===== src/rtl/pwm_capture_pkg.sv =====
// pwm_capture_pkg: register map, CSR bit positions and FSM states for pwm_capture
package pwm_capture_pkg;
    localparam logic [2:0] ADDR_CTRL      = 3'd0;
    localparam logic [2:0] ADDR_STATUS    = 3'd1;
    localparam logic [2:0] ADDR_PERIOD    = 3'd2;
    localparam logic [2:0] ADDR_HIGH      = 3'd3;
    localparam logic [2:0] ADDR_PRESCALER = 3'd4;
    localparam logic [2:0] ADDR_IRQ_MASK  = 3'd5;
    localparam int CTRL_ENABLE = 0;
    localparam int CTRL_CLEAR  = 1;
    localparam int ST_VALID    = 0;
    localparam int ST_OVERFLOW = 1;
    localparam int ST_RUNNING  = 2;
    localparam int ST_LEVEL    = 3;
    typedef enum logic [1:0] {IDLE, ARM, MEASURE} state_t;
endpackage


===== src/rtl/pwm_capture_if.sv =====
// pwm_capture_if: Avalon-MM slave bus bundle (chipselect, write, read, address, writedata, readdata)
interface pwm_capture_if;
    logic        chipselect;
    logic        write;
    logic        read;
    logic [2:0]  address;
    logic [31:0] writedata;
    logic [31:0] readdata;
    modport master(output chipselect, write, read, address, writedata, input readdata);
    modport slave(input chipselect, write, read, address, writedata, output readdata);
endinterface


===== src/rtl/pwm_capture_sync_edge.sv =====
// pwm_capture_sync_edge: pwm_in synchroniser plus edge detector
// Ports: clk, reset (async, active-high), d (async input), level (synchronised),
//        rise/fall (single-cycle edge pulses)
module pwm_capture_sync_edge #(
    parameter int SYNC_STAGES = 2
) (
    input  logic clk,
    input  logic reset,
    input  logic d,
    output logic level,
    output logic rise,
    output logic fall
);
    logic [SYNC_STAGES-1:0] sync;
    logic prev;
    always_ff @(posedge clk or posedge reset)
        if (reset) begin
            sync <= '0;
            prev <= 1'b0;
        end else begin
            sync <= {sync[SYNC_STAGES-2:0], d};
            prev <= sync[SYNC_STAGES-1];
        end
    assign level = sync[SYNC_STAGES-1];
    assign rise  = level & ~prev;
    assign fall  = ~level & prev;
endmodule


===== src/rtl/pwm_capture.sv =====
// pwm_capture: Avalon-MM PWM receiver measuring period and high time in prescaled ticks
// Ports: clk, reset (async, active-high), bus (Avalon-MM slave, 1-cycle registered read),
//        pwm_in (async PWM input), irq (only when PWM_CAPTURE_IRQ_EN is defined:
//        registered |(STATUS[1:0] & IRQ_MASK); address 5 is IRQ_MASK, otherwise reads 0)
module pwm_capture
    import pwm_capture_pkg::*;
#(
    parameter int CNT_W       = 16,
    parameter int SYNC_STAGES = 2
) (
    input  logic         clk,
    input  logic         reset,
    pwm_capture_if.slave bus,
    input  logic         pwm_in
`ifdef PWM_CAPTURE_IRQ_EN
    ,
    output logic         irq
`endif
);
    state_t state;
    logic enable, valid, overflow, level, rise, fall, tick;
    logic wr, rd, st_wr, clr, restart, capture, ovf_set, unused;
    logic [CNT_W-1:0] prescaler, pre_cnt, cnt, high_shadow, period, high;
    logic [31:0] rdata;
`ifdef PWM_CAPTURE_IRQ_EN
    logic [1:0] irq_mask;
`endif
    pwm_capture_sync_edge #(.SYNC_STAGES(SYNC_STAGES)) u_sync (
        .clk(clk), .reset(reset), .d(pwm_in), .level(level), .rise(rise), .fall(fall)
    );
    assign wr      = bus.chipselect & bus.write;
    assign rd      = bus.chipselect & bus.read;
    assign st_wr   = wr && bus.address == ADDR_STATUS;
    assign clr     = wr && bus.address == ADDR_CTRL && bus.writedata[CTRL_CLEAR];
    // a clear or a new prescale abandons any partial measurement
    assign restart = clr || (wr && bus.address == ADDR_PRESCALER);
    assign tick    = pre_cnt == prescaler;
    assign capture = enable && !restart && state == MEASURE && rise;
    assign ovf_set = enable && !restart && state == MEASURE && !rise && tick && cnt == '1;
    assign unused  = ^bus.writedata;
    always_comb begin
        rdata = '0;
        case (bus.address)
            ADDR_CTRL:      rdata[CTRL_ENABLE] = enable;
            ADDR_STATUS: begin
                rdata[ST_VALID]    = valid;
                rdata[ST_OVERFLOW] = overflow;
                rdata[ST_RUNNING]  = state == MEASURE;
                rdata[ST_LEVEL]    = level;
            end
            ADDR_PERIOD:    rdata[CNT_W-1:0] = period;
            ADDR_HIGH:      rdata[CNT_W-1:0] = high;
            ADDR_PRESCALER: rdata[CNT_W-1:0] = prescaler;
`ifdef PWM_CAPTURE_IRQ_EN
            ADDR_IRQ_MASK:  rdata[1:0] = irq_mask;
`endif
            default: ;
        endcase
    end
    always_ff @(posedge clk or posedge reset)
        if (reset) begin
            state       <= IDLE;
            cnt         <= '0;
            high_shadow <= '0;
            pre_cnt     <= '0;
        end else if (!enable || restart) begin
            state       <= enable ? ARM : IDLE;
            cnt         <= '0;
            high_shadow <= '0;
            pre_cnt     <= '0;
        end else begin
            // tick phase is realigned to every rise so whole periods divide evenly
            pre_cnt <= (rise || tick) ? '0 : pre_cnt + 1'b1;
            case (state)
                IDLE: state <= ARM;
                ARM: if (rise) begin
                    cnt   <= CNT_W'(1);
                    state <= MEASURE;
                end
                default: begin
                    if (rise)
                        cnt <= CNT_W'(1);
                    else if (tick && cnt == '1) begin
                        cnt   <= '0;
                        state <= ARM;
                    end else if (tick)
                        cnt <= cnt + 1'b1;
                    if (fall)
                        high_shadow <= cnt;
                end
            endcase
        end
    always_ff @(posedge clk or posedge reset)
        if (reset) begin
            enable       <= 1'b0;
            prescaler    <= '0;
            period       <= '0;
            high         <= '0;
            valid        <= 1'b0;
            overflow     <= 1'b0;
            bus.readdata <= '0;
        end else begin
            if (wr && bus.address == ADDR_CTRL)
                enable <= bus.writedata[CTRL_ENABLE];
            if (wr && bus.address == ADDR_PRESCALER)
                prescaler <= bus.writedata[CNT_W-1:0];
            if (clr || capture) begin
                period <= clr ? '0 : cnt;
                high   <= clr ? '0 : high_shadow;
            end
            // a set event on the same edge beats its W1C
            valid    <= !clr && (capture || (valid && !(st_wr && bus.writedata[ST_VALID])));
            overflow <= !clr && (ovf_set || (overflow && !(st_wr && bus.writedata[ST_OVERFLOW])));
            if (rd)
                bus.readdata <= rdata;
        end
`ifdef PWM_CAPTURE_IRQ_EN
    always_ff @(posedge clk or posedge reset)
        if (reset) begin
            irq_mask <= '0;
            irq      <= 1'b0;
        end else begin
            if (wr && bus.address == ADDR_IRQ_MASK)
                irq_mask <= bus.writedata[1:0];
            irq <= |({overflow, valid} & irq_mask);
        end
`endif
endmodule


===== src/flat_wrapper.sv =====
// flat-port wrapper written by rule: the top's interface ports become plain ports
module pwm_capture_flat import pwm_capture_pkg::*;
#(
    parameter int CNT_W       = 16,
    parameter int SYNC_STAGES = 2
)
  (clk, reset, pwm_in, bus_chipselect, bus_write, bus_read, bus_address, bus_writedata, bus_readdata);
  pwm_capture_if bus_i ();
  input  logic clk;
  input  logic reset;
  input  logic pwm_in;
  input wire logic [$bits(bus_i.chipselect)-1:0] bus_chipselect;
  input wire logic [$bits(bus_i.write)-1:0] bus_write;
  input wire logic [$bits(bus_i.read)-1:0] bus_read;
  input wire logic [$bits(bus_i.address)-1:0] bus_address;
  input wire logic [$bits(bus_i.writedata)-1:0] bus_writedata;
  output wire logic [$bits(bus_i.readdata)-1:0] bus_readdata;
  assign bus_i.chipselect = bus_chipselect;
  assign bus_i.write = bus_write;
  assign bus_i.read = bus_read;
  assign bus_i.address = bus_address;
  assign bus_i.writedata = bus_writedata;
  assign bus_readdata = bus_i.readdata;
  pwm_capture #(.CNT_W(CNT_W), .SYNC_STAGES(SYNC_STAGES)) u_core (.clk(clk), .reset(reset), .bus(bus_i), .pwm_in(pwm_in));
endmodule

===== config.mk =====
export PLATFORM = ihp-sg13g2
export DESIGN_NAME = pwm_capture_flat
export DESIGN_NICKNAME = d
export VERILOG_FILES = /design/src/rtl/pwm_capture_pkg.sv /design/src/rtl/pwm_capture_if.sv /design/src/rtl/pwm_capture_sync_edge.sv /design/src/rtl/pwm_capture.sv /design/src/flat_wrapper.sv
export SDC_FILE = /design/constraint.sdc
export NUM_CORES = 1
export LEC_CHECK = 0
export BUFFER_PORTS_ARGS = -buffer_cell sg13g2_buf_2
export CORE_MARGIN = 18
export CORE_UTILIZATION = 60
export DETAILED_ROUTE_END_ITERATION = 10
export MAX_ROUTING_LAYER = Metal4
export PLACE_DENSITY = 0.84
export SKIP_LAST_GASP = 1
export SLEW_MARGIN = 20
export SYNTH_ARGS = -nofsm -noshare
export SYNTH_HDL_FRONTEND = slang
export SYNTH_SLANG_ARGS = --single-unit

===== constraint.sdc =====
create_clock -name clk -period 3.72 [get_ports clk]
set_input_delay 0.186 -clock clk [delete_from_list [all_inputs] [get_ports clk]]
set_output_delay 0.186 -clock clk [all_outputs]
set_load 0.01 [all_outputs]

==> metrics.md, run 1 <==
| Metric | Value |
|---|---|
| Finished Cell Area | `12,900 um2` |
| Final hold violations | `0` |
| Area Growth Syn to Fin | `12.8%` |
| DR WL/cell | `29.4 um` |
| Final Critical Period | `1800 ps` |
| Largest net degree at the start of global routing | `17` |
| Gr usage total | `14.4%` |
| Pin slew with the least headroom to its limit | `537 ps` |
| Worst-path clk slew | `40 ps` |
| Hold Startpoint | `bus_address[2]` |
| RSZ-0062 raised after global routing | `no` |
| Insertion delay to the later sink of the worst-skew pair | `430 ps` |
| Share of layout cells above drive strength 1 | `11.9%` |
| CP required | `4020 ps` |
| R2R Path Start | `u_core.pre_cnt[9]` |
| Worst EP arrival | `2100 ps` |
| Hold/Removal Path Class | `primary input to flop` |
| Crit-path cells | `xor2_1, nor4_1, nand4_1, nand3_1, buf_1, buf_1, nor2_1` |
| Residual DRC | `0` |
| Diodes inserted | `0` |
| Top sig layer | `Metal4` |
| Total grt overflow | `0` |
| CP startpoint | `u_core.pre_cnt[9]` |
| Cts repair resizes | `0` |
| YS warnings | `1` |
| Cts bufs inserted | `49` |
| Antenna violations before repair | `0` |
| Vias in the first global route | `5,271` |
| Critical path fanouts, max | `8` |
| Most common cell after layout, fill and taps aside | `nand2_1` |
| Num tapcells | `0` |
| Status | `finished, violations left` |
| Routed length on Metal2 | `12,400 um` |
| DP Cell Count | `719` |
| WL Metal3 | `9510 um` |
| Clk buf depth | `3` |
| Maximum vdd ir drop | `3.33 mV` |
| Commonest non-fill, non-tap cells in the layout | `127 x nand2_1, 120 x dfrbpq_1, 77 x buf_1` |
| GP Congestion | `0.656` |
| Count of final max-slew check failures | `0` |
| First-pass detailed-route iteration total | `4` |
| Fin cells | `793` |
| CTS tree | `built` |
| Seq cells post-synth | `120` |
| First-pass GRT wire length | `36,900 um` |
| Chip width | `174 um` |
| Die height | `174 um` |
| Clk_skew | `16.4 ps` |
| Core ar. | `18,700 um2` |
| Post-synthesis sequential area ratio | `51.6%` |
| Boundary pin count | `73` |
| Post-place instance area | `11,700 um2` |
| 1st-iter DRT viols | `591` |
| Violated checks | `fanout limit` |
| Vias | `5,541` |
| Max Cap Violations | `0` |
| Post-Syn Area per Cell | `17.0 um2` |
| Clock sink count | `120` |
| Metal4 wire length | `1430 um` |
| Rows | `36` |
| Max-fanout violation count | `1` |
| CTS HTree Levels | `5` |
| Vias per inst | `6.99` |
| Crit-path max cell delay | `350 ps` |
| IO buf count | `40` |
| Cells after Synth | `671` |
| Library cells used by synthesis | `35` |
| Setup TNS | `0 ps` |
| Slowest library cell on the worst path | `nand4_1` |
| Max Clk Rate | `555 MHz` |
| Initial Util | `61.0%` |
| WL final | `23,300 um` |
| Final ANT Viol Nets | `0` |
| HPWL after DPL | `15,800 um` |
| CP most frequent cell | `buf_1` |
| Fin nets | `828` |
| Kind of critical path | `flop to flop` |
| Power Dens Cells | `246 nW/um2` |
| Static Leak | `450 nW` |
| Critical path startpoint category | `flop` |
| CTS root buffer | `buf_4` |
| Crit share post-route | `48.5%` |
| Core Util, Final | `68.8%` |
| Crit end category | `flop` |
| Min Hold Slack | `65.6 ps` |
| Final setup fails | `0` |
| DIE AREA | `30,200 um2` |
| Cell Area, Synth | `11,400 um2` |
| Max-slew headroom | `78.6%` |
## stage by stage
step | total power, mW | worst slack (ps)
final | 3.16 | 1920
after global routing | 3.25 | 1770
after CTS | 3.14 | 1960
after detailed placement | 2.10 | 1890
after global placement | 2.09 | 1910
after floorplan | 2.03 | 1270
## flip-flops by register name, indices dropped and copies added (netlist names), 2 cells and up
register / flops
u_core.pre_cnt: 16
u_core.prescaler: 16
u_core.high: 16
u_core.state: 2
u_core.u_sync.sync: 2
u_core.period: 16
u_core.high_shadow: 16
u_core.cnt: 16
u_core.bus.readdata: 16
## cell families after synthesis
logic type | Yosys count | synth area share (%)
and+or+nand+nor | 278 | 21.8
DFF | 120 | 51.6
AOI/OAI and AO/OA | 115 | 10.1
buffers and inverters | 93 | 7.02
muxes | 33 | 5.43
xor gates and xnor gates | 31 | 3.95
other | 1 | 0.0637
## cell type report
type | count | area, um2
Timing Repair Buffer | 134 | 1200
Inverter | 9 | 49.0
Tie cell | 16 | 116
Sequential cell | 120 | 5880
Fill cell | 811 | 5830
Clock buffer | 49 | 856
Multi-Input combinational cell | 457 | 4710
Clock inverter | 8 | 43.5
## power by group
group | switching, mW | internal [mW]
registers | 0.0490 | 1.83
logic | 0.138 | 0.0957
clock network | 0.410 | 0.644
total | 0.597 | 2.57
## repair_timing
action                    in CTS  in global routing
hold buffers                  17                  0
setup buffers                  0                  0
hold endpoints to repair      18                  0
## worst paths after layout
| kind | endpoint | slack, ps | depth (start not counted) |
|---|---|---|---|
| setup / recovery | u_core.pre_cnt[14] | 1920 | 7 |
| hold / removal | u_core.bus.readdata[2] | 70 | 4 |
| setup reg to reg | u_core.pre_cnt[14] | 1920 | 7 |
| hold reg to reg | u_core.u_sync.sync[1] | 200 | 0 |
| max in group asynchronous | u_core.high[6] | 2660 | 6 |
| min in group asynchronous | u_core.high_shadow[2] | 80 | 2 |
## cell usage after synthesis
library cell,number,area share (%)
nand2_1,127,8.1
dfrbpq_1,120,52
o21ai_1,62,4.9
buf_1,52,3.3
mux2_1,32,5.1
xor2_1,28,3.6
buf_2,25,2.0
nor2_1,25,1.6
a21oi_1,21,1.7
and4_1,21,2.7
nand3_1,18,1.4
nand4_1,18,1.7
nor3_1,18,1.4
a22oi_1,17,1.6
a221oi_1,12,1.5
nand2b_1,12,0.96
nor4_1,11,1.1
inv_1,9,0.43
nor2b_1,7,0.56
and2_1,6,0.48
buf_8,5,1.0
nand3b_1,4,0.45
or4_1,3,0.38
xnor2_1,3,0.38
a21o_1,2,0.22
and3_1,2,0.22
buf_4,2,0.25
nor4_2,2,0.38
a21oi_2,1,0.13
mux4_1,1,0.33
nand2_2,1,0.096
nor3_2,1,0.14
or2_1,1,0.080
or3_1,1,0.11
tielo,1,0.064
## per-layer routing
metal,GRT usage [%],up-vias
Metal5,-,-
Metal4,0.224,0
Metal3,14.2,259
Metal2,29.0,2643
Metal1,-,2639
## critical path, delay by kind of cell, from the launching register on
kind / cells / cell delay (ps)
buffers and inverters: 2 / 450
DFF: 1 / 250
and+or+nand+nor: 4 / 850
xor gates and xnor gates: 1 / 120
No activity file was read; power rests on OpenSTA's default activity.
==> run 2, diff against run 1 <==
--- a/config.mk
+++ b/config.mk
@@ -5,12 +5,13 @@
 export SDC_FILE = /design/constraint.sdc
 export NUM_CORES = 1
 export LEC_CHECK = 0
+export ABC_AREA = 1
 export BUFFER_PORTS_ARGS = -buffer_cell sg13g2_buf_2
 export CORE_MARGIN = 18
-export CORE_UTILIZATION = 60
+export CORE_UTILIZATION = 57
 export DETAILED_ROUTE_END_ITERATION = 10
 export MAX_ROUTING_LAYER = Metal4
-export PLACE_DENSITY = 0.84
+export PLACE_DENSITY = 0.81
 export SKIP_LAST_GASP = 1
 export SLEW_MARGIN = 20
 export SYNTH_ARGS = -nofsm -noshare
==> constraint.sdc (replaced) <==
create_clock -name clk -period 1.8 [get_ports clk]
set_input_delay 0.09 -clock clk [delete_from_list [all_inputs] [get_ports clk]]
set_output_delay 0.09 -clock clk [all_outputs]
set_load 0.01 [all_outputs]
==> run 2 against run 1 <==
  * The flow still finishes with violations (fanout limit)
  * Critical path depth grew 3
  * Combinational power up 130%
  * Register-to-register slack worse by 1800 ps
  * Total power rose by 110%
  * Via count down 13%
  * Worst hold slack got worse by 25 ps
  * Sequential power increased by 110%
  * Wire length is 17% lower
==> metrics.md, run 2 <==
| Metric | Value |
|---|---|
| First-pass GRT wire length | `31,100 um` |
| Setup TNS | `0 ps` |
| R2R Path Start | `u_core.prescaler[15]` |
| Antenna violations before repair | `0` |
| Hold Startpoint | `bus_address[0]` |
| Die height | `168 um` |
| Num tapcells | `0` |
| Final setup fails | `0` |
| Seq cells post-synth | `120` |
| Worst-path clk slew | `40 ps` |
| Clk_skew | `8.09 ps` |
| Setup slack after layout | `152 ps` |
| Diodes inserted | `0` |
| Final hold violations | `0` |
| Vias per inst | `6.38` |
| Pin slew with the least headroom to its limit | `317 ps` |
| CTS tree | `built` |
| Gr usage total | `13.2%` |
| DP Cell Count | `672` |
| First-pass detailed-route iteration total | `4` |
| Cell with the most instances after synthesis | `dfrbpq_1` |
| Fin cells | `753` |
| Rows | `34` |
| Boundary pin count | `73` |
| Commonest non-fill, non-tap cells in the layout | `120 x dfrbpq_1, 92 x inv_1, 73 x nand2_1` |
| Max Clk Rate | `607 MHz` |
| CP startpoint | `u_core.prescaler[15]` |
| Final Critical Period | `1650 ps` |
| Core ar. | `16,900 um2` |
| Insertion delay to the later sink of the worst-skew pair | `420 ps` |
| DIE AREA | `28,300 um2` |
| Depth of the most critical reg-to-reg path | `10` |
| Share of layout cells above drive strength 1 | `14.2%` |
| Crit end category | `flop` |
| Maximum vdd ir drop | `11.2 mV` |
| R2R setup slack | `150 ps` |
| Fin nets | `788` |
| Crit share post-route | `91.6%` |
| Most instantiated cells after synthesis | `120 x dfrbpq_1, 85 x inv_1, 73 x nand2_1` |
| Initial Util | `58.9%` |
| Kind of critical path | `flop to flop` |
| Status | `finished, violations left` |
| Violated checks | `fanout limit` |
| Synth Flop Type | `dfrbpq_1` |
| Clock sink count | `120` |
| IO buf count | `40` |
| RSZ-0062 raised after global routing | `no` |
| Vias | `4,807` |
| Area leader, netlist | `dfrbpq_1` |
| Count of final max-slew check failures | `0` |
| Min Hold Slack | `40.5 ps` |
| Post-place instance area | `10,600 um2` |
| WL final | `19,400 um` |
| Cells after Synth | `595` |
| Vias in the first global route | `4,671` |
| Most common cell after layout, fill and taps aside | `dfrbpq_1` |
| Yosys top cell area share | `59.0%` |
| Total grt overflow | `0` |
| Residual DRC | `0` |
| Library cells used by synthesis | `26` |
| Post-Syn Area per Cell | `16.7 um2` |
| Hold/Removal Path Class | `primary input to flop` |
| Cts bufs inserted | `49` |
| Final ANT Viol Nets | `0` |
| Worst Setup EP | `u_core.cnt[13]` |
| Chip width | `168 um` |
| Finished Cell Area | `11,900 um2` |
| Static Leak | `403 nW` |
| Cell Area, Synth | `9960 um2` |
| Post-synthesis sequential area ratio | `59.0%` |
| CTS root buffer | `buf_4` |
| DR WL/cell | `25.7 um` |
| Place WS | `210 ps` |
| HPWL after DPL | `13,800 um` |
| Clk buf depth | `3` |
| Max-fanout violation count | `1` |
| Reg-to-reg endpoint | `u_core.cnt[13]` |
| Critical path fanouts, max | `8` |
| Synth area leaders | `dfrbpq_1 59%, o21ai_1 5.8%, nand2_1 5.3%` |
| Area Growth Syn to Fin | `19.4%` |
| 1st-iter DRT viols | `366` |
| Worst EP arrival | `1930 ps` |
| Largest net degree at the start of global routing | `17` |
| CP required | `2080 ps` |
| YS warnings | `1` |
| GP Congestion | `0.592` |
| Max Cap Violations | `0` |
| Critical path startpoint category | `flop` |
| # Post-CTS Setup Buffers | `0` |
| Power Dens Cells | `552 nW/um2` |
| CTS HTree Levels | `5` |
| Max-slew headroom | `87.4%` |
[run 2: changes by cell type in the layout (fill, tap and decap cells not counted), moves of 10 or more]
cell	change
xnor2_1	+12
buf_1	-21
a22oi_1	+15
nand3_1	+12
xor2_1	-28
a21oi_1	+10
nor2_1	+11
and4_1	-21
mux2_1	-20
nand2_1	-54
inv_1	+75
[run 2: final cells by class]
class,count,area (um2)
Sequential cell,120,5880
Fill cell,689,5010
Multi-Input combinational cell,351,3330
Timing Repair Buffer,123,1190
Clock buffer,49,856
Inverter,86,472
Tie cell,16,116
Clock inverter,8,43.5
[run 2: worst min-delay path by stage]
stage	to	slack [ps]	depth (start not counted)
floorplan	u_core.u_sync.sync[0]	120	0
global placement	u_core.u_sync.sync[0]	180	1
detailed placement	u_core.u_sync.sync[0]	180	1
CTS	u_core.valid	2	5
global route	u_core.bus.readdata[1]	30	5
finish	u_core.bus.readdata[1]	40	5
[run 2: cell families after synthesis]
family                    count (synthesis)  synth area share (%)
buffers and inverters                   123                  7.45
muxes                                    12                  2.19
xor gates and xnor gates                 15                  2.19
DFF                                     120                  59.0
AOI/OAI and AO/OA                       131                  12.7
other                                     1                0.0729
and+or+nand+nor                         193                  16.4
[run 2: routing by layer]
metal	GRT usage, %	wire length [um]	up-vias
Metal1	-	-	2364
Metal2	26.9	10800	2267
Metal3	12.6	7610	176
Metal4	0.226	960	0
Metal5	-	0	-
[run 2: power breakdown]
part           total (mW)  switching, mW  internal (mW)
Clock                2.13          0.800           1.33
Combinational       0.529          0.311          0.219
Sequential           3.90          0.101           3.80
Total                6.56           1.21           5.35
[run 2: repair_timing]
item                                   CTS  global route
gates resized for setup                  0             0
endpoints found under the hold margin   25             0
hold buffers                            24             0
[run 2: per-stage QoR]
| step | total power [mW] | utilization, % |
|---|---|---|
| after global placement | 4.40 | 62.6 |
| after CTS | 6.55 | 70.4 |
| after floorplan | 4.23 | - |
| after global routing | 6.78 | 70.4 |
| final | 6.56 | 70.4 |
| after detailed placement | 4.42 | 62.7 |
[run 2: worst max-delay path, stage by stage (launching register included)]
cell and delay [ps]:
dfrbpq_1 220, xnor2_1 150, nand4_1 220, nor4_1 190, buf_1 160, nor2_2 60
nor2b_2 100, buf_4 150, buf_1 100, nand3_1 90, o21ai_1 70
==> run 3, diff against run 2 <==
==> constraint.sdc (replaced) <==
create_clock -name clk -period 1.8 [get_ports clk]
set_input_delay 0.27 -clock clk [delete_from_list [all_inputs] [get_ports clk]]
set_output_delay 0.27 -clock clk [all_outputs]
set_load 0.01 [all_outputs]
==> run 3 against run 2 <==
  * Count of clock-buffer cells in the layout stayed put
  * First-iteration DRC count shrank 11%
  * Sequential power barely moved
  * Clock skew rose by 1.7 ps
  * Largest power group unchanged
  * Critical endpoint is now u_core.pre_cnt[15]
  * Wire length is 4.5% lower
  * Register-to-register slack gained 30 ps
  * Critical path depth unchanged
  * Cell count shrank 3.2%
  * Clock power about the same
  * The run still ends with fanout limit unresolved
  * Flip-flop and latch count unchanged
  * Combinational power fell by 7.2%
==> metrics.md, run 3 (synthesized netlist as in run 2, its figures left out) <==
| Metric | Value |
|---|---|
| Vias per inst | `6.31` |
| Maximum vdd ir drop | `6.57 mV` |
| Kind of critical path | `flop to flop` |
| Critical path fanouts, max | `4` |
| DIE AREA | `28,300 um2` |
| Power Dens Cells | `564 nW/um2` |
| Vias | `4,597` |
| Commonest non-fill, non-tap cells in the layout | `120 x dfrbpq_1, 92 x inv_1, 73 x nand2_1` |
| Static Leak | `408 nW` |
| Area Growth Syn to Fin | `15.8%` |
| Crit share post-route | `89.6%` |
| Die height | `168 um` |
| Crit-path max cell delay | `250 ps` |
| Final ANT Viol Nets | `0` |
| Core ar. | `16,900 um2` |
| Insertion delay to the later sink of the worst-skew pair | `430 ps` |
| Hold/Removal Path Class | `primary input to flop` |
| Final hold violations | `0` |
| Num tapcells | `0` |
| Max Clk Rate | `620 MHz` |
| Routed length on Metal2 | `9890 um` |
| Place WS | `134 ps` |
| Crit-path leading delay family | `simple AND/OR/NAND/NOR gates` |
| Worst EP arrival | `1920 ps` |
| Max-fanout violation count | `1` |
| Clock sink count | `120` |
| Cts repair resizes | `0` |
| WL final | `18,500 um` |
| WP buf/inv | `1` |
| WL Metal3 | `7540 um` |
| Violated checks | `fanout limit` |
| Max-slew headroom | `85.4%` |
| Boundary pin count | `73` |
| GP Congestion | `0.592` |
| R2R setup slack | `190 ps` |
| Setup slack after layout | `187 ps` |
| Total grt overflow | `0` |
| DR WL/cell | `25.3 um` |
| Clk_skew | `9.76 ps` |
| First-pass detailed-route iteration total | `4` |
| Critical path startpoint category | `flop` |
| 1st-iter DRT viols | `326` |
| Worst-path clk slew | `40 ps` |
| Clk buf depth | `3` |
| Crit-path cells | `nand2_2, nor3_2, nand4_1, buf_2, nor3_2, nand4_1, nor3_2, nand2_2, nand2b_2, nor2b_2` |
| Final Critical Period | `1610 ps` |
| Cts bufs inserted | `49` |
| Diodes inserted | `0` |
| Vias in the first global route | `4,556` |
| Fin nets | `764` |
| CP required | `2100 ps` |
| Most common cell after layout, fill and taps aside | `dfrbpq_1` |
| Rows | `34` |
| First-pass GRT wire length | `29,700 um` |
| Count of final max-slew check failures | `0` |
| Share of layout cells above drive strength 1 | `15.2%` |
| Status | `finished, violations left` |
| CTS root buffer | `buf_4` |
| Chip width | `168 um` |
| Slowest library cell on the worst path | `nand4_1` |
| Gr usage total | `12.6%` |
| RSZ-0062 raised after global routing | `no` |
| Pin slew with the least headroom to its limit | `367 ps` |
| Final setup fails | `0` |
| CTS tree | `built` |
| Crit end category | `flop` |
| HPWL after DPL | `13,900 um` |
| CTS HTree Levels | `5` |
| Initial Util | `58.9%` |
| Metal4 wire length | `1040 um` |
| Max Cap Violations | `0` |
| Largest net degree at the start of global routing | `17` |
| Setup TNS | `0 ps` |
| CP most frequent cell | `nor3_2` |
| IO buf count | `40` |
| Residual DRC | `0` |
| Antenna violations before repair | `0` |
## run 3: repair_timing
item	4_1_cts	5_1_grt
hold buffers	2	0
setup endpoints to repair	0	1
setup buffers	0	1
hold endpoints to repair	2	0
## run 3: worst reg2reg max path, delay by kind of cell, from the launching register on
family / cells / stage delay (ps)
buf+inv: 1 / 120
flops: 1 / 230
simple gates: 9 / 1160
## run 3: per-layer routing
metal / track usage [%] / part of all wire (%) / up-vias
Metal5: - / 0 / -
Metal4: 0.662 / 5.6 / 0
Metal3: 12.7 / 41 / 166
Metal2: 24.4 / 54 / 2117
Metal1: - / - / 2314
## run 3: worst paths after layout
kind / to / start / cells past startpoint
max: u_core.pre_cnt[15] / u_core.pre_cnt[0] / 10
min: u_core.prescaler[7] / bus_writedata[7] / 3
max reg2reg: u_core.pre_cnt[15] / u_core.pre_cnt[0] / 10
min reg2reg: u_core.u_sync.sync[1] / u_core.u_sync.sync[0] / 0
max in group asynchronous: u_core.bus.readdata[7] / reset / 5
min in group asynchronous: u_core.high_shadow[2] / reset / 2
## run 3: cell type report
type / instances / area [um2]
multi-input combinational: 351 / 3330
clock buffer: 49 / 856
sequential: 120 / 5880
fill: 758 / 5370
timing repair buffer: 99 / 836
clock inverter: 8 / 43.5
inverter: 86 / 472
tie: 16 / 116
## run 3: power breakdown
part	switching (mW)	internal, mW	total, mW
registers	0.102	3.80	3.91
logic	0.296	0.195	0.491
clock network	0.778	1.33	2.11
total	1.18	5.33	6.50
## run 3: through the flow
step	util, %	instances	hold WS [ps]	power (mW)	instance area (um2)
floorplan	-	610	184	4.23	10100
global placement	62.7	669	187	4.40	10600
detailed placement	62.7	669	187	4.42	10600
CTS	68.2	728	14.4	6.51	11500
global route	68.2	729	0.477	6.73	11500
finish	68.2	729	31.4	6.50	11500
